### config.mk
export PLATFORM = ihp-sg13g2
export DESIGN_NAME = regfile_wport_arb
export DESIGN_NICKNAME = d
export VERILOG_FILES = /design/src/rtl/regfile_wport_arb_pkg.sv /design/src/rtl/regfile_wport_arb_wb_fifo.sv /design/src/rtl/regfile_wport_arb.sv
export SDC_FILE = /design/constraint.sdc
export NUM_CORES = 1
export LEC_CHECK = 0
export BUFFER_PORTS_ARGS = -buffer_cell sg13g2_buf_2
export CAP_MARGIN = 20
export CORE_ASPECT_RATIO = 1.75
export CORE_MARGIN = 24
export CORE_UTILIZATION = 45
export CTS_BUF_LIST = sg13g2_buf_8
export DETAILED_ROUTE_END_ITERATION = 10
export PLACE_DENSITY = 0.69
export SYNTH_ARGS = -nofsm -noshare
export SYNTH_HDL_FRONTEND = slang
export SYNTH_HIERARCHICAL = 1
export SYNTH_SLANG_ARGS = --single-unit
### constraint.sdc
create_clock -name clk -period 4.05 [get_ports clk]
set_clock_uncertainty 0.15 [all_clocks]
set_input_delay 0.405 -clock clk [delete_from_list [all_inputs] [get_ports clk]]
set_output_delay 0.405 -clock clk [all_outputs]
set_load 0.02 [all_outputs]
### src/rtl/regfile_wport_arb_pkg.sv
// Shared writeback types for the regfile write-port arbiter.
// Used by the pipeline, MDU and regfile sides.
package regfile_wport_arb_pkg;

  localparam int XLEN = 64;
  localparam int NREG = 32;

  typedef logic [4:0]      creg_addr_t;
  typedef logic [XLEN-1:0] word_t;

  typedef struct packed {
    logic       valid;
    creg_addr_t wa;
    word_t      wd;
  } wb_req_t;

  localparam wb_req_t WB_IDLE = '{
    valid: 1'b0,
    wa:    '0,
    wd:    '0
  };

  function automatic wb_req_t mk_req(
    input logic       v,
    input creg_addr_t a,
    input word_t      d
  );
    wb_req_t r;
    r.valid = v;
    r.wa    = a;
    r.wd    = d;
    return r;
  endfunction

endpackage

### src/rtl/regfile_wport_arb_wb_fifo.sv
// Small result FIFO for MDU writebacks.
// Registered ready flag so the MDU sees a clean accept signal.
import regfile_wport_arb_pkg::*;

module regfile_wport_arb_wb_fifo #(
  parameter int DEPTH = 2
) (
  input  logic    clk,
  input  logic    reset,
  input  logic    push,
  input  wb_req_t push_data,
  input  logic    pop,
  output wb_req_t head,
  output logic    full,
  output logic    empty,
  output logic    ready
);

  localparam int AW = $clog2(DEPTH);

  typedef logic [AW-1:0] ptr_t;
  typedef logic [AW:0]   cnt_t;

  localparam ptr_t PTR_ONE  = ptr_t'(1);
  localparam cnt_t CNT_ONE  = cnt_t'(1);
  localparam cnt_t CNT_FULL = cnt_t'(DEPTH);

  wb_req_t mem [DEPTH];

  ptr_t wr_ptr;
  ptr_t rd_ptr;
  cnt_t count;
  cnt_t count_nxt;
  logic do_push;
  logic do_pop;

  assign full    = (count == CNT_FULL);
  assign empty   = (count == '0);
  assign do_pop  = pop && !empty;
  assign do_push = push && (!full || do_pop);
  assign head    = mem[rd_ptr];

  // Occupancy after this cycle's push/pop.
  always_comb begin
    count_nxt = count;
    unique case ({do_push, do_pop})
      2'b10:   count_nxt = count + CNT_ONE;
      2'b01:   count_nxt = count - CNT_ONE;
      default: count_nxt = count;
    endcase
  end

  // Pointers, count and registered ready; pointers wrap naturally.
  always_ff @(posedge clk) begin
    if (reset) begin
      wr_ptr <= '0;
      rd_ptr <= '0;
      count  <= '0;
      ready  <= 1'b1;
    end else begin
      if (do_push) wr_ptr <= wr_ptr + PTR_ONE;
      if (do_pop)  rd_ptr <= rd_ptr + PTR_ONE;
      count <= count_nxt;
      ready <= (count_nxt != CNT_FULL);
    end
  end

  // Payload storage; contents are don't-care while unoccupied.
  always_ff @(posedge clk) begin
    if (do_push) mem[wr_ptr] <= push_data;
  end

endmodule

### src/rtl/regfile_wport_arb.sv
// Regfile write-port arbiter: pipeline writeback vs buffered MDU results.
// Holds the starvation counter and the MDU busy scoreboard.
import regfile_wport_arb_pkg::*;

module regfile_wport_arb #(
  parameter int DEPTH      = 2,
  parameter int STARVE_MAX = 4
) (
  input  logic        clk,
  input  logic        reset,
  input  logic        pipe_valid,
  input  logic [4:0]  pipe_wa,
  input  logic [63:0] pipe_wd,
  output logic        pipe_stall,
  input  logic        mdu_valid,
  output logic        mdu_ready,
  input  logic [4:0]  mdu_wa,
  input  logic [63:0] mdu_wd,
  input  logic        sb_set_valid,
  input  logic [4:0]  sb_set_rd,
  input  logic [4:0]  ra1,
  input  logic [4:0]  ra2,
  output logic        busy1,
  output logic        busy2,
  output logic        wvalid,
  output logic [4:0]  wa,
  output logic [63:0] wd
);

  localparam int WW = $clog2(STARVE_MAX + 1);

  typedef logic [WW-1:0] wcnt_t;

  localparam wcnt_t WAIT_MAX = wcnt_t'(STARVE_MAX);
  localparam wcnt_t WAIT_ONE = wcnt_t'(1);

  wb_req_t        pipe_req;
  wb_req_t        mdu_req;
  wb_req_t        head;
  wb_req_t        wr;
  logic           full;
  logic           empty;
  logic           fifo_ready;
  logic           push_acc;
  logic           push_en;
  logic           pop_en;
  logic           force_slot;
  wcnt_t          wait_cnt;
  logic [NREG-1:0] busy;
  logic [NREG-1:0] busy_nxt;

  assign pipe_req = mk_req(pipe_valid, pipe_wa, pipe_wd);
  assign mdu_req  = mk_req(1'b1, mdu_wa, mdu_wd);

  assign mdu_ready  = fifo_ready && !reset;
  assign push_acc   = mdu_valid && mdu_ready;
  assign push_en    = push_acc && (mdu_wa != '0);

  assign force_slot = (wait_cnt >= WAIT_MAX) && !empty;
  assign pipe_stall = force_slot && !reset;
  assign pop_en     = !reset && !empty
                    && (force_slot || !pipe_valid);

  regfile_wport_arb_wb_fifo #(
    .DEPTH (DEPTH)
  ) u_fifo (
    .clk       (clk),
    .reset     (reset),
    .push      (push_en && (!full || pop_en)),
    .push_data (mdu_req),
    .pop       (pop_en),
    .head      (head),
    .full      (full),
    .empty     (empty),
    .ready     (fifo_ready)
  );

  // Write-port mux: forced FIFO slot, then pipeline, then idle FIFO drain.
  always_comb begin
    wr = WB_IDLE;
    priority case (1'b1)
      reset:      wr = WB_IDLE;
      force_slot: wr = head;
      pipe_valid: wr = pipe_req;
      !empty:     wr = head;
      default:    wr = WB_IDLE;
    endcase
  end

  assign wvalid = wr.valid;
  assign wa     = wr.wa;
  assign wd     = wr.wd;

  // Cycles the FIFO head has waited for the port, saturating.
  always_ff @(posedge clk) begin
    if (reset) begin
      wait_cnt <= '0;
    end else if (pop_en || empty) begin
      wait_cnt <= '0;
    end else if (wait_cnt != WAIT_MAX) begin
      wait_cnt <= wait_cnt + WAIT_ONE;
    end
  end

  // Scoreboard next state: pop clears, a new issue sets and wins.
  always_comb begin
    busy_nxt = busy;
    if (pop_en) busy_nxt[head.wa] = 1'b0;
    if (sb_set_valid && (sb_set_rd != '0))
      busy_nxt[sb_set_rd] = 1'b1;
    busy_nxt[0] = 1'b0;
  end

  // Per-register outstanding-MDU-write flags.
  always_ff @(posedge clk) begin
    if (reset) busy <= '0;
    else       busy <= busy_nxt;
  end

  assign busy1 = (ra1 != '0) && busy[ra1];
  assign busy2 = (ra2 != '0) && busy[ra2];

endmodule

* Word-level counts from Yosys, hierarchy flattened
Memory sizes are Yosys's and may differ from the RTL's. A register that Yosys moved wholly into a read port is not among the register bits.
Cells that the tools add are included.
** Storage, ports and cells
- Register bits :: 40
- Latch bits :: 0
- RAM bits :: 138
- Memory bits (read-only) :: 0
- Input port bits :: 158
- Output and inout port bits :: 74
- Word-level logic and storage cells :: 76
- Memories kept :: 1
** Operators by class
- Add/subtract/negate cells :: 5
- Multiply operators :: 0
- Divide/modulo/power cells :: 0
- Magnitude comparators :: 7
- Equal/unequal tests :: 5
- Shift-type cells :: 0
- Muxes and demuxes :: 19
- Bitwise logic cells :: 3
- Reduce and logical (&&, ||, !) cells :: 29
** Memory list
- u_fifo.mem :: words 2, bits a word 69, read ports 1, clocked after Yosys merged registers in 1, write ports 1, RTL line regfile_wport_arb_wb_fifo.sv:28 : wb_req_t mem [DEPTH];
** Operators by type and width (count)
- two-way mux 70 bit :: 4
- two-way mux 32 bit :: 2
- AND 32 bit :: 1
- NOT 32 bit :: 1
- OR 32 bit :: 1
- < comparator 5 x 6 -> 1 bit, second input constant :: 4
- nonzero test 5 bit :: 4
- logical AND 1 bit :: 15
- binary-select mux 1 bit (select 5 bit) :: 2
- demux 1 bit (select 5 bit) :: 2
- greater-or-equal comparator 5 x 1 -> 1 bit, second input constant :: 2
- two-way mux 1 bit :: 8
- == test 2 bit, second input constant :: 2
- logical NOT 1 bit :: 4
- logical OR 1 bit :: 4
- one-hot mux 2 bit (2 select lines) :: 1
- adder 3 x 1 -> 3 bit, second input constant :: 1
- greater-or-equal comparator 3 bit, second input constant :: 1
- != test 3 bit, second input constant :: 1
- adder 1 bit, second input constant :: 2
- adder 2 x 1 -> 2 bit, second input constant :: 1
- == test 2 x 1 -> 1 bit, second input constant :: 1
- logical NOT 2 bit :: 1
- != test 2 bit, second input constant :: 1
- other kinds (2) :: 2

* Logic depth before layout (Yosys ltp)
Gate-level depths: netlist of the first run.
- Depth after elaboration :: 11
- Mapped depth :: 13
- Gate-level depth less buffers :: 8

* By module
The synthesis of the first run kept the hierarchy.
** Modules (own cells, without submodules)
- regfile_wport_arb_wb_fifo :: instances 1, cells an instance 416, area an instance 12131.1 um^2, seq. area each 7152.4 um^2
- regfile_wport_arb :: instances 1, cells an instance 437, area an instance 5652.9 um^2, seq. area each 1665.6 um^2

* Least setup slack after synthesis of the first run
OpenSTA, ideal clock, no wires.
- Path kind :: input port to flip-flop
- From :: input reset
- To :: memory u_fifo/mem[0][0] (netlist bit)
- Setup time :: 0.118 ns
- Arrival :: 1.625 ns
- Required time :: 3.782 ns
- Path slack :: 2.157 ns
- Cell stages on the path :: 12
- Buffers on the path :: 5
- Path through :: buf_16 nor2_2 and2_1 buf_8 nand2b_1 and4_1 buf_4 nor2b_1 o21ai_1 buf_8 buf_16 mux2_1
** On the way
- Cells in the longest elaborated chain, start to end :: 8
- Elaborated cells between the ends (all ways) :: 13
** RTL lines
- start, declared :: RTL line regfile_wport_arb.sv:10 : input logic reset,
- logical NOT 1 bit (*) :: RTL line regfile_wport_arb.sv:55, regfile_wport_arb.sv:61
- logical AND 1 bit (on tied branches) :: RTL line regfile_wport_arb.sv:55, regfile_wport_arb.sv:61
- logical AND 1 bit (on tied branches) :: RTL line regfile_wport_arb.sv:56, regfile_wport_arb.sv:62
- logical AND 1 bit, or another cell as far along :: RTL line regfile_wport_arb.sv:57 : assign push_en = push_acc && (mdu_wa != '0);
- logical AND 1 bit or logical OR 1 bit (tied branches) :: RTL line regfile_wport_arb.sv:69, regfile_wport_arb_wb_fifo.sv:40
- logical AND 1 bit (*) :: RTL line regfile_wport_arb_wb_fifo.sv:40 : assign do_push = push && (!full || do_pop);
- two-way mux 1 bit (*) :: RTL line regfile_wport_arb_wb_fifo.sv:70 : if (do_push) mem[wr_ptr] <= push_data;
- two-way mux 1 bit (not written as such) (*) :: RTL line regfile_wport_arb_wb_fifo.sv:70
- end, declared :: RTL line regfile_wport_arb_wb_fifo.sv:28
Mark *: on every way between the ends. The rest lies on a longest branch, timed or not.

* Worst setup path in the final report of the first run
- From :: register u_fifo.count[0]
- To :: output wd[32]
** On the way
- Cells in the longest elaborated chain, start to end :: 5
- Elaborated cells between the ends (all ways) :: 7
** RTL lines
- start, declared :: RTL line regfile_wport_arb_wb_fifo.sv:32 : cnt_t count;
- start signal, assigned :: RTL line regfile_wport_arb_wb_fifo.sv:63 : count <= count_nxt;
- logical NOT 2 bit (*) :: RTL line regfile_wport_arb_wb_fifo.sv:38 : assign empty = (count == '0);
- net empty :: RTL line regfile_wport_arb.sv:42 : logic empty;
- two-way mux 70 bit or logical NOT 1 bit (tied branches) :: RTL line regfile_wport_arb.sv:81, regfile_wport_arb.sv:59
- two-way mux 70 bit or logical AND 1 bit (tied branches) :: RTL line regfile_wport_arb.sv:81, regfile_wport_arb.sv:59
- two-way mux 70 bit (*) (2 in series) :: RTL line regfile_wport_arb.sv:81 : priority case (1'b1)
- end, declared :: RTL line regfile_wport_arb.sv:27 : output logic [63:0] wd
Mark *: on every way through the listed nets, which the timed path passes. The rest lies on a longest branch.

==> impl_metrics.xml, run 1 <==
<?xml version="1.0" encoding="UTF-8"?>
<metrics>
  <group name="clocking">
    <metric name="htree_num_levels" unit="">5</metric>
    <metric name="hold_buffers" unit="">0</metric>
    <metric name="cts-resized-gates" unit="">0</metric>
    <metric name="cts_setup_buffers" unit="">0</metric>
    <metric name="ctsRootBufferMaster" unit="">buf_8</metric>
    <metric name="cts_inserted_buffers" unit="">49</metric>
    <metric name="tritoncts" unit="">done</metric>
    <metric name="insertion_delay" unit="ns">0.30</metric>
    <metric name="cts.sinks" unit="">180</metric>
    <metric name="max-clock-path-buffers" unit="">3</metric>
    <metric name="worst_setup_hold_path_clk_slew" unit="ns">0.03</metric>
  </group>
  <group name="timing">
    <metric name="timing_max_transition_violations_final" unit="">0</metric>
    <metric name="fanout_violations" unit="">1</metric>
    <metric name="post-route-period-util" unit="%">67.2</metric>
    <metric name="totalNegativeSetupSlack" unit="ns">0</metric>
    <metric name="max_slew.worst_pin.slew" unit="ns">0.670</metric>
    <metric name="setup_violations" unit="">0</metric>
    <metric name="hold_violations" unit="">0</metric>
    <metric name="post_route_setup_slack" unit="ns">1.33</metric>
    <metric name="grt_setup_unrepaired" unit="">no</metric>
    <metric name="max_slew_margin" unit="%">73.3</metric>
    <metric name="fin_crit" unit="ns">2.72</metric>
    <metric name="fmax" unit="MHz">367</metric>
    <metric name="whs" unit="ns">0.150</metric>
  </group>
  <group name="floorplan">
    <metric name="start_util" unit="%">46.1</metric>
    <metric name="core-area" unit="mm2">0.0386</metric>
    <metric name="floorplan.die_area" unit="mm2">0.0617</metric>
    <metric name="taps" unit="">0</metric>
    <metric name="std_cell_rows" unit="">68</metric>
    <metric name="io-pin-count" unit="">232</metric>
    <metric name="fp.dieH" unit="um">311</metric>
    <metric name="die_x" unit="um">198</metric>
  </group>
  <group name="routing">
    <metric name="finalWirelength" unit="mm">37.7</metric>
    <metric name="dr.pass1.iters" unit="">5</metric>
    <metric name="remaining_routing_drc_violations" unit="">0</metric>
    <metric name="drt_iter0_drc" unit="">419</metric>
    <metric name="vias_per_cell" unit="">5.58</metric>
    <metric name="drt-wirelength-per-cell" unit="um">28.5</metric>
    <metric name="route.vias.total" unit="">7395</metric>
    <metric name="route.antenna.remaining_nets" unit="">0</metric>
  </group>
  <group name="yosys">
    <metric name="syn_area_per_cell" unit="um2">20.9</metric>
    <metric name="synthDistinctLibCells" unit="">33</metric>
    <metric name="leading_area_contributor_after_synthesis" unit="">dfrbpq_1</metric>
    <metric name="yosys.cell_count.top_type" unit="">mux2_1</metric>
    <metric name="synthTopCellsByArea" unit="">dfrbpq_1 50%, mux2_1 24%, buf_16 4.3%, a22oi_1 4.2%, inv_1 2.3%</metric>
    <metric name="post_synth_instance_area" unit="mm2">0.0178</metric>
    <metric name="synth_top_cells_by_count" unit="">231 x mux2_1, 180 x dfrbpq_1, 75 x inv_1</metric>
    <metric name="synthesis.instances" unit="">853</metric>
    <metric name="synth-seq-area-share" unit="%">49.6</metric>
    <metric name="most_common_flop_cell_mapped_by_yosys" unit="">dfrbpq_1</metric>
    <metric name="area_share_of_the_largest_cell_type_after_synthesis" unit="%">49.6</metric>
    <metric name="yosysWarnings" unit="">4</metric>
    <metric name="register_bit_total_from_synthesis" unit="">180</metric>
  </group>
  <group name="global_route">
    <metric name="globalRouteTotalUtil" unit="%">8.15</metric>
    <metric name="grt_first_pass_wirelength" unit="mm">56.4</metric>
    <metric name="grt_overflow_total" unit="">0</metric>
    <metric name="grt_pass1_vias" unit="">7765</metric>
    <metric name="antenna_found_initial" unit="">0</metric>
    <metric name="grt_start_max_net_pins" unit="">17</metric>
  </group>
  <group name="min_path">
    <metric name="min-delay-path-class" unit="">in2reg</metric>
  </group>
  <group name="power_and_ir_drop">
    <metric name="power.density" unit="mW/mm2">243</metric>
    <metric name="ir_drop" unit="mV">2.95</metric>
    <metric name="power.static_leakage" unit="uW">1.19</metric>
  </group>
  <group name="place">
    <metric name="portBuffers" unit="">231</metric>
    <metric name="preCtsSetupSlack" unit="ns">1.32</metric>
    <metric name="hpwl" unit="mm">30.9</metric>
    <metric name="gp_routability_congestion" unit="">0.575</metric>
  </group>
  <group name="run">
    <metric name="max-cap-violations" unit="">0</metric>
  </group>
  <group name="cells_and_area">
    <metric name="layout-drive-gt1-share" unit="%">21.4</metric>
    <metric name="area_delta_synth_final" unit="%">20.8</metric>
    <metric name="final_nets" unit="">1473</metric>
    <metric name="antenna-diode-count" unit="">0</metric>
  </group>
  <group name="worst_setup_path">
    <metric name="start_kind" unit="">flip-flop</metric>
    <metric name="critical_path.max_fanout" unit="">8</metric>
    <metric name="worst-endpoint-arrival" unit="ns">2.17</metric>
    <metric name="crit_required" unit="ns">3.49</metric>
    <metric name="critPathKind" unit="">reg2out</metric>
    <metric name="worst_path_dominant_cell_family" unit="">buffers and inverters</metric>
    <metric name="slowest_delay" unit="ns">0.47</metric>
    <metric name="worst_path_most_repeated_cell" unit="">buf_1</metric>
    <metric name="worst_path_max_delay_cell" unit="">a21oi_1</metric>
    <metric name="cp-end-kind" unit="">output pin</metric>
    <metric name="critPathBufInv" unit="">6</metric>
    <metric name="timing.critical_path.cells" unit="">nor2_1 &gt; inv_1 &gt; a21oi_1 &gt; buf_1 &gt; buf_1 &gt; buf_1 &gt; a22oi_1 &gt; inv_1 &gt; buf_2</metric>
  </group>
  <group name="run_status">
    <metric name="violations" unit="">max-fanout violations</metric>
    <metric name="run_status" unit="">finished, violations left</metric>
  </group>
</metrics>
-- path summary, 6_finish.rpt --
check | cells after the start | slack [ns] | from | endpoint
max | 9 | 1.33 | u_fifo/count[0] | wd[32]
min reg2reg | 1 | 0.15 | wait_cnt[0] | wait_cnt[0]
max reg2reg | 12 | 1.48 | u_fifo/count[0] | u_fifo/mem[0][34]
min | 2 | 0.15 | mdu_wd[27] | u_fifo/mem[0][27]
-- where the power goes --
group	internal (uW)	switching [uW]	total (uW)
Clock	895	517	1410
Sequential	2980	143	3120
Combinational	403	277	679
Total	4270	936	5210
-- state kept, by name (all words and copies together) (netlist names), named ones only --
name and count:
u_fifo/wr_ptr 1, busy 31, u_fifo/rd_ptr 1, wait_cnt 3
u_fifo/mem 140, u_fifo/count 2, u_fifo/ready 1
-- logic make-up after synthesis --
logic type / synth area share (%)
flip-flops: 49.6
XOR/XNOR: 0.245
AND/OR/NAND/NOR: 6.99
other: 0.0816
AO/OA/AOI/OAI: 8.33
buffers and inverters: 10.3
multiplexers: 24.4
-- cells in the final DEF, fill, tap and decap left out, types with 3 or more instances in the layout --
cell type / instances
mux2_1: 231
inv_1: 87
buf_1: 70
buf_2: 231
nand2b_1: 18
dfrbpq_1: 180
nor2_1: 24
buf_8: 49
a21oi_1: 34
a22oi_1: 69
a221oi_1: 4
nor3_1: 6
nor2b_1: 16
o21ai_1: 39
and2_1: 6
tiehi: 182
mux4_1: 4
nand2_1: 42
nand4_1: 4
and4_1: 3
nor4_1: 13
-- per-stage QoR --
stage	power (uW)	area, um2	instances	utilization, %
floorplan	3630	19100	1033	-
global placement	3800	20300	1264	52.5
detailed placement	3820	20300	1264	52.5
CTS	5250	21500	1325	55.6
global route	5430	21500	1325	55.6
finish	5210	21500	1325	55.6
-- layer usage --
metal	GRT usage (%)	routed length, um	vias up
Metal2	21.6	20800	3339
Metal3	11.9	15700	165
Metal4	0.0425	1210	0
Metal5	0	0	-
Metal1	-	-	3891
-- final cells by class --
type	instances	area (um2)
clock inverter	12	65.3
clock buffer	49	1160
tie	182	1320
timing repair buffer	301	2600
sequential	180	8820
multi-input combinational	526	7110
fill	2150	17100
inverter	75	408
Note: power is estimated with default switching activity, not from simulation.
==> run 2, diff against run 1 <==
clock period = 2.85 ns   (was 4.05 ns; I/O delays follow)
==> impl_metrics.xml, run 2 (synthesis gave the netlist of run 1 again) <==
<?xml version="1.0" encoding="UTF-8"?>
<metrics>
  <group name="routing">
    <metric name="vias_per_cell" unit="">5.50</metric>
    <metric name="route.antenna.remaining_nets" unit="">0</metric>
    <metric name="detailroute.wirelength.metal4" unit="mm">1.14</metric>
    <metric name="metal3_routed_wirelength" unit="mm">15.8</metric>
    <metric name="route.vias.total" unit="">7562</metric>
    <metric name="remaining_routing_drc_violations" unit="">0</metric>
    <metric name="finalWirelength" unit="mm">39.1</metric>
    <metric name="drt_iter0_drc" unit="">374</metric>
    <metric name="dr.pass1.iters" unit="">4</metric>
    <metric name="detailed_routing_wirelength_on_metal2" unit="mm">22.1</metric>
    <metric name="drt-wirelength-per-cell" unit="um">28.4</metric>
  </group>
  <group name="floorplan">
    <metric name="core-area" unit="mm2">0.0386</metric>
    <metric name="taps" unit="">0</metric>
    <metric name="io-pin-count" unit="">232</metric>
    <metric name="fp.dieH" unit="um">311</metric>
    <metric name="die_x" unit="um">198</metric>
    <metric name="floorplan.die_area" unit="mm2">0.0617</metric>
    <metric name="start_util" unit="%">46.1</metric>
    <metric name="std_cell_rows" unit="">68</metric>
  </group>
  <group name="worst_setup_path">
    <metric name="cp-end-kind" unit="">output pin</metric>
    <metric name="crit_required" unit="ns">2.41</metric>
    <metric name="worst_path_most_repeated_cell" unit="">buf_1</metric>
    <metric name="worst_path_max_delay_cell" unit="">dfrbpq_1</metric>
    <metric name="start_kind" unit="">flip-flop</metric>
    <metric name="timing.critical_path.cells" unit="">nor2_1 &gt; nor2_2 &gt; and2_1 &gt; buf_1 &gt; buf_1 &gt; buf_1 &gt; buf_1 &gt; a22oi_1 &gt; inv_1 &gt; buf_2</metric>
    <metric name="worst-endpoint-arrival" unit="ns">2.10</metric>
    <metric name="worst_path_dominant_cell_family" unit="">buffers and inverters</metric>
    <metric name="critical_path.max_fanout" unit="">8</metric>
    <metric name="slowest_delay" unit="ns">0.26</metric>
    <metric name="critPathBufInv" unit="">6</metric>
    <metric name="critPathKind" unit="">reg2out</metric>
  </group>
  <group name="clocking">
    <metric name="ctsRootBufferMaster" unit="">buf_8</metric>
    <metric name="max-clock-path-buffers" unit="">3</metric>
    <metric name="insertion_delay" unit="ns">0.30</metric>
    <metric name="tritoncts" unit="">done</metric>
    <metric name="worst_setup_hold_path_clk_slew" unit="ns">0.03</metric>
    <metric name="htree_num_levels" unit="">5</metric>
    <metric name="cts_setup_buffers" unit="">0</metric>
    <metric name="cts.sinks" unit="">180</metric>
    <metric name="cts_inserted_buffers" unit="">49</metric>
  </group>
  <group name="power_and_ir_drop">
    <metric name="p_clk_share" unit="%">26.8</metric>
    <metric name="power.density" unit="mW/mm2">334</metric>
    <metric name="power.static_leakage" unit="uW">1.16</metric>
    <metric name="netSwitchingPower" unit="uW">1340</metric>
    <metric name="p_sw_share" unit="%">18.0</metric>
    <metric name="ir_drop" unit="mV">7.78</metric>
    <metric name="proportion_of_power_drawn_by_flip_flops_and_latches" unit="%">59.6</metric>
    <metric name="cell_internal_power" unit="uW">6110</metric>
    <metric name="combinational_share_of_power" unit="%">13.6</metric>
  </group>
  <group name="run_status">
    <metric name="run_status" unit="">finished, violations left</metric>
    <metric name="violations" unit="">max-fanout violations</metric>
  </group>
  <group name="place">
    <metric name="portBuffers" unit="">231</metric>
    <metric name="gp_routability_congestion" unit="">0.575</metric>
    <metric name="preCtsSetupSlack" unit="ns">0.639</metric>
    <metric name="hpwl" unit="mm">31.5</metric>
  </group>
  <group name="cells_and_area">
    <metric name="layout-drive-gt1-share" unit="%">20.9</metric>
    <metric name="largest_reg_flops" unit="">140</metric>
    <metric name="registers.top_by_ff_count" unit="">u_fifo/mem</metric>
    <metric name="area_delta_synth_final" unit="%">25.4</metric>
    <metric name="final_nets" unit="">1524</metric>
    <metric name="antenna-diode-count" unit="">0</metric>
    <metric name="mostFrequentLayoutCell" unit="">buf_2</metric>
    <metric name="reg_top3" unit="">u_fifo/mem: 140 flops, busy: 31 flops, wait_cnt: 3 flops</metric>
    <metric name="fin_util" unit="%">57.7</metric>
    <metric name="layout.cells.most_common_list" unit="">235 x buf_2, 231 x mux2_1, 182 x tiehi</metric>
  </group>
  <group name="timing">
    <metric name="fmax" unit="MHz">394</metric>
    <metric name="fin_crit" unit="ns">2.54</metric>
    <metric name="fanout_violations" unit="">1</metric>
    <metric name="setup_violations" unit="">0</metric>
    <metric name="grt_setup_unrepaired" unit="">no</metric>
    <metric name="totalNegativeSetupSlack" unit="ns">0</metric>
    <metric name="hold_violations" unit="">0</metric>
    <metric name="timing_max_transition_violations_final" unit="">0</metric>
    <metric name="max_slew.worst_pin.slew" unit="ns">0.712</metric>
    <metric name="post-route-period-util" unit="%">89.0</metric>
    <metric name="post_route_setup_slack" unit="ns">0.314</metric>
    <metric name="max_slew_margin" unit="%">71.6</metric>
  </group>
  <group name="global_route">
    <metric name="globalRouteTotalUtil" unit="%">8.25</metric>
    <metric name="grt_start_max_net_pins" unit="">17</metric>
    <metric name="antenna_found_initial" unit="">0</metric>
    <metric name="grt_first_pass_wirelength" unit="mm">56.8</metric>
    <metric name="grt_pass1_vias" unit="">7754</metric>
    <metric name="grt_overflow_total" unit="">0</metric>
  </group>
  <group name="min_path">
    <metric name="min-delay-path-class" unit="">in2reg</metric>
  </group>
  <group name="run">
    <metric name="max-cap-violations" unit="">0</metric>
  </group>
</metrics>
## run 2: cell count changes in the layout (fill, tap and decap cells not counted), sizes merged
cell / before / now
buf: 350 / 353
dlygate4sd3: 0 / 48
## run 2: stage by stage
| stage | total power, uW | area, um2 | cells | hold WS (ns) |
|---|---|---|---|---|
| final | 7450 | 22300 | 1376 | 0.0308 |
| after detailed placement | 5440 | 20300 | 1267 | 0.157 |
| after global placement | 5410 | 20300 | 1267 | 0.154 |
| after floorplan | 5160 | 19100 | 1033 | 0.115 |
| after global routing | 7750 | 22300 | 1376 | 0.000817 |
| after CTS | 7450 | 21500 | 1329 | 0.000269 |
## run 2: power groups by stage
stage | clock network (uW) | logic (uW) | registers (uW)
after global routing | 2150 | 1100 | 4500
after CTS | 2030 | 967 | 4450
after floorplan | 0 | 774 | 4390
after detailed placement | 0 | 961 | 4480
final | 2000 | 1010 | 4440
after global placement | 0 | 948 | 4460
## run 2: worst paths after layout
check / from / to / slack (ns) / depth (start not counted)
worst max-delay path: u_fifo/count[0] / wd[9] / 0.31 / 10
worst min-delay path: mdu_wd[0] / u_fifo/mem[0][0] / 0.03 / 2
worst max register to register: u_fifo/count[0] / u_fifo/mem[1][34] / 0.64 / 10
worst min register to register: wait_cnt[1] / wait_cnt[2] / 0.16 / 2
## run 2: routing by layer
metal   vias to the layer above  track usage, %  part of all wire, %
Metal2                     3402            21.8                   57
Metal5                        -               0                    0
Metal3                      162            12.1                   40
Metal1                     3998               -                    -
Metal4                        0               0                  2.9
## run 2: layout make-up
cell class | instances | area [um2]
Fill cell | 2058 | 16300
Sequential cell | 180 | 8820
Multi-Input combinational cell | 526 | 7110
Timing Repair Buffer | 352 | 3420
Tie cell | 182 | 1320
Clock buffer | 49 | 1160
Inverter | 75 | 408
Clock inverter | 12 | 65.3
## run 2: repair_timing
| item | CTS | global route |
|---|---|---|
| resized for setup | 0 | 0 |
| endpoints found under the hold margin | 1 | 72 |
| hold buffers | 1 | 47 |
==> run 3, diff against run 2 <==
ABC_AREA = 1   (was not set)
ABC_CLOCK_PERIOD_IN_PS = 2850   (was not set)
CTS_CLUSTER_DIAMETER = 80   (was not set)
PLACE_DENSITY = 0.68   (was 0.69)
==> impl_metrics.xml, run 3 <==
<?xml version="1.0" encoding="UTF-8"?>
<metrics>
  <group name="routing">
    <metric name="route.vias.total" unit="">9229</metric>
    <metric name="vias_per_cell" unit="">5.26</metric>
    <metric name="finalWirelength" unit="mm">41.6</metric>
    <metric name="dr.pass1.iters" unit="">4</metric>
    <metric name="route.antenna.remaining_nets" unit="">0</metric>
    <metric name="remaining_routing_drc_violations" unit="">0</metric>
    <metric name="drt_iter0_drc" unit="">469</metric>
    <metric name="drt-wirelength-per-cell" unit="um">23.7</metric>
  </group>
  <group name="power_and_ir_drop">
    <metric name="power.static_leakage" unit="uW">1.25</metric>
    <metric name="power.density" unit="mW/mm2">315</metric>
    <metric name="ir_drop" unit="mV">3.64</metric>
  </group>
  <group name="worst_setup_path">
    <metric name="cp-end-kind" unit="">output pin</metric>
    <metric name="critPathKind" unit="">in2out</metric>
    <metric name="crit_required" unit="ns">2.41</metric>
    <metric name="start_kind" unit="">input port</metric>
    <metric name="worst-endpoint-arrival" unit="ns">2.12</metric>
    <metric name="critical_path.max_fanout" unit="">8</metric>
  </group>
  <group name="cells_and_area">
    <metric name="largest_reg_flops" unit="">140</metric>
    <metric name="layout.cells.most_common_list" unit="">248 x nand2_1, 236 x buf_2, 184 x inv_1</metric>
    <metric name="area_delta_synth_final" unit="%">24.6</metric>
    <metric name="reg_top3" unit="">u_fifo/mem: 140 flops, busy: 31 flops, wait_cnt: 3 flops</metric>
    <metric name="nFillCells" unit="">2364</metric>
    <metric name="fin_util" unit="%">56.7</metric>
    <metric name="registers.top_by_ff_count" unit="">u_fifo/mem</metric>
    <metric name="layout-drive-gt1-share" unit="%">23.3</metric>
    <metric name="mostFrequentLayoutCell" unit="">nand2_1</metric>
    <metric name="final_nets" unit="">1901</metric>
    <metric name="antenna-diode-count" unit="">0</metric>
  </group>
  <group name="global_route">
    <metric name="antenna_found_initial" unit="">0</metric>
    <metric name="globalRouteTotalUtil" unit="%">8.49</metric>
    <metric name="grt_pass1_vias" unit="">9359</metric>
    <metric name="grt_overflow_total" unit="">0</metric>
    <metric name="grt_start_max_net_pins" unit="">17</metric>
    <metric name="grt_first_pass_wirelength" unit="mm">63.2</metric>
  </group>
  <group name="min_path">
    <metric name="min-delay-path-class" unit="">in2reg</metric>
  </group>
  <group name="yosys">
    <metric name="post_synth_instance_area" unit="mm2">0.0189</metric>
    <metric name="synth-seq-area-share" unit="%">46.7</metric>
    <metric name="synth_top_cells_by_count" unit="">248 x nand2_1, 180 x dfrbpq_1, 173 x o21ai_1</metric>
    <metric name="register_bit_total_from_synthesis" unit="">180</metric>
    <metric name="yosys.cell_count.top_type" unit="">nand2_1</metric>
    <metric name="yosysWarnings" unit="">4</metric>
    <metric name="area_share_of_the_largest_cell_type_after_synthesis" unit="%">46.7</metric>
    <metric name="most_common_flop_cell_mapped_by_yosys" unit="">dfrbpq_1</metric>
    <metric name="synthDistinctLibCells" unit="">29</metric>
    <metric name="synthesis.instances" unit="">1222</metric>
    <metric name="leading_area_contributor_after_synthesis" unit="">dfrbpq_1</metric>
    <metric name="synthTopCellsByArea" unit="">dfrbpq_1 47%, nand2_1 9.5%, o21ai_1 8.3%, mux2_1 6.7%, a21oi_2 5.4%</metric>
    <metric name="syn_area_per_cell" unit="um2">15.5</metric>
  </group>
  <group name="timing">
    <metric name="grt_setup_unrepaired" unit="">no</metric>
    <metric name="hold_violations" unit="">0</metric>
    <metric name="max_slew.worst_pin.slew" unit="ns">0.491</metric>
    <metric name="fanout_violations" unit="">1</metric>
    <metric name="whs" unit="ns">0.0268</metric>
    <metric name="setup_violations" unit="">0</metric>
    <metric name="max_slew_margin" unit="%">80.4</metric>
    <metric name="fin_crit" unit="ns">2.55</metric>
    <metric name="timing_max_transition_violations_final" unit="">0</metric>
    <metric name="fmax" unit="MHz">392</metric>
    <metric name="totalNegativeSetupSlack" unit="ns">0</metric>
    <metric name="post-route-period-util" unit="%">89.5</metric>
  </group>
  <group name="clocking">
    <metric name="cts_inserted_buffers" unit="">49</metric>
    <metric name="worst_setup_hold_path_clk_slew" unit="ns">0.03</metric>
    <metric name="tritoncts" unit="">done</metric>
    <metric name="max-clock-path-buffers" unit="">3</metric>
    <metric name="cts.sinks" unit="">180</metric>
    <metric name="insertion_delay" unit="ns">0.30</metric>
    <metric name="cts-resized-gates" unit="">0</metric>
    <metric name="htree_num_levels" unit="">5</metric>
    <metric name="ctsRootBufferMaster" unit="">buf_8</metric>
  </group>
  <group name="place">
    <metric name="hpwl" unit="mm">34.1</metric>
    <metric name="gp_routability_congestion" unit="">0.571</metric>
    <metric name="portBuffers" unit="">231</metric>
  </group>
  <group name="run_status">
    <metric name="violations" unit="">max-fanout violations</metric>
    <metric name="run_status" unit="">finished, violations left</metric>
  </group>
  <group name="run">
    <metric name="max-cap-violations" unit="">0</metric>
  </group>
  <group name="floorplan">
    <metric name="core-area" unit="mm2">0.0415</metric>
    <metric name="taps" unit="">0</metric>
    <metric name="floorplan.die_area" unit="mm2">0.0647</metric>
    <metric name="die_x" unit="um">203</metric>
    <metric name="start_util" unit="%">45.5</metric>
    <metric name="fp.dieH" unit="um">319</metric>
    <metric name="std_cell_rows" unit="">71</metric>
    <metric name="io-pin-count" unit="">232</metric>
  </group>
</metrics>
[run 3: changes by cell type in the layout (fill, tap and decap cells not counted), moves of 10 or more]
cell / before / now
buf_1: 69 / 89
a21oi_2: 0 / 70
nand3_1: 1 / 52
o21ai_1: 39 / 173
a22oi_1: 69 / 0
inv_1: 87 / 184
nand2_1: 42 / 248
nor4_1: 13 / 1
nor2b_1: 16 / 4
nor2_1: 24 / 57
mux2_1: 231 / 70
dlygate4sd3_1: 48 / 38
nor2_2: 1 / 36
[run 3: stage by stage]
| stage | setup slack [ns] | cells | cell area [um2] | total power (uW) |
|---|---|---|---|---|
| after CTS | 0.288 | 1742 | 23300 | 7430 |
| after detailed placement | 0.561 | 1654 | 21700 | 5380 |
| after global placement | 0.630 | 1654 | 21700 | 5340 |
| after floorplan | 1.21 | 1401 | 20200 | 5090 |
| final | 0.300 | 1753 | 23500 | 7400 |
| after global routing | 0.0875 | 1753 | 23500 | 7720 |
[run 3: final timing paths]
check	start	endpoint	slack [ns]	depth (start not counted)
worst max-delay path	reset	wd[31]	0.30	12
worst min-delay path	mdu_wa[4]	u_fifo/mem[1][68]	0.03	3
worst max register to register	u_fifo/count[1]	u_fifo/mem[0][19]	0.70	10
worst min register to register	wait_cnt[2]	wait_cnt[0]	0.12	1
[run 3: kinds of logic after synthesis]
group	share of synthesized area (%)
simple gates	18.9
flops	46.7
compound gates	15.6
mux	6.73
other cells	0.0769
buf+inv	12.0
[run 3: final cells by class]
cell class	instances	area [um2]	share of cell area, %
Sequential cell	180	8820	37.5
Multi-Input combinational cell	792	7780	33.1
Timing Repair Buffer	364	3420	14.5
Tie cell	181	1310	5.58
Clock buffer	49	1160	4.91
Inverter	175	973	4.13
Clock inverter	12	65.3	0.278
[run 3: report_power, final]
group	switching (uW)	total [uW]	internal, uW
combinational	538	1020	483
clock	743	2020	1270
sequential	206	4370	4160
[run 3: what timing repair did]
action / 4_1_cts / 5_1_grt
setup buffers: 0 / 0
endpoints found under the hold margin: 29 / 11
hold buffers: 27 / 11
[run 3: critical path, cell delays in order]
cell and delay, ns:
dlygate4sd3_1 0.38, buf_2 0.11, buf_1 0.12, nor2_2 0.10, nand2_2 0.14, inv_2 0.12
buf_1 0.20, buf_1 0.19, buf_1 0.19, nand2_1 0.08, o21ai_1 0.05, buf_2 0.14
[run 3: routing by layer]
| layer | global-route usage, % | routed length (um) | vias up |
|---|---|---|---|
| Metal3 | 11.8 | 16400 | 207 |
| Metal4 | 0.297 | 1650 | 0 |
| Metal2 | 23.2 | 23600 | 4091 |
| Metal5 | 0 | 0 | - |
| Metal1 | - | - | 4931 |
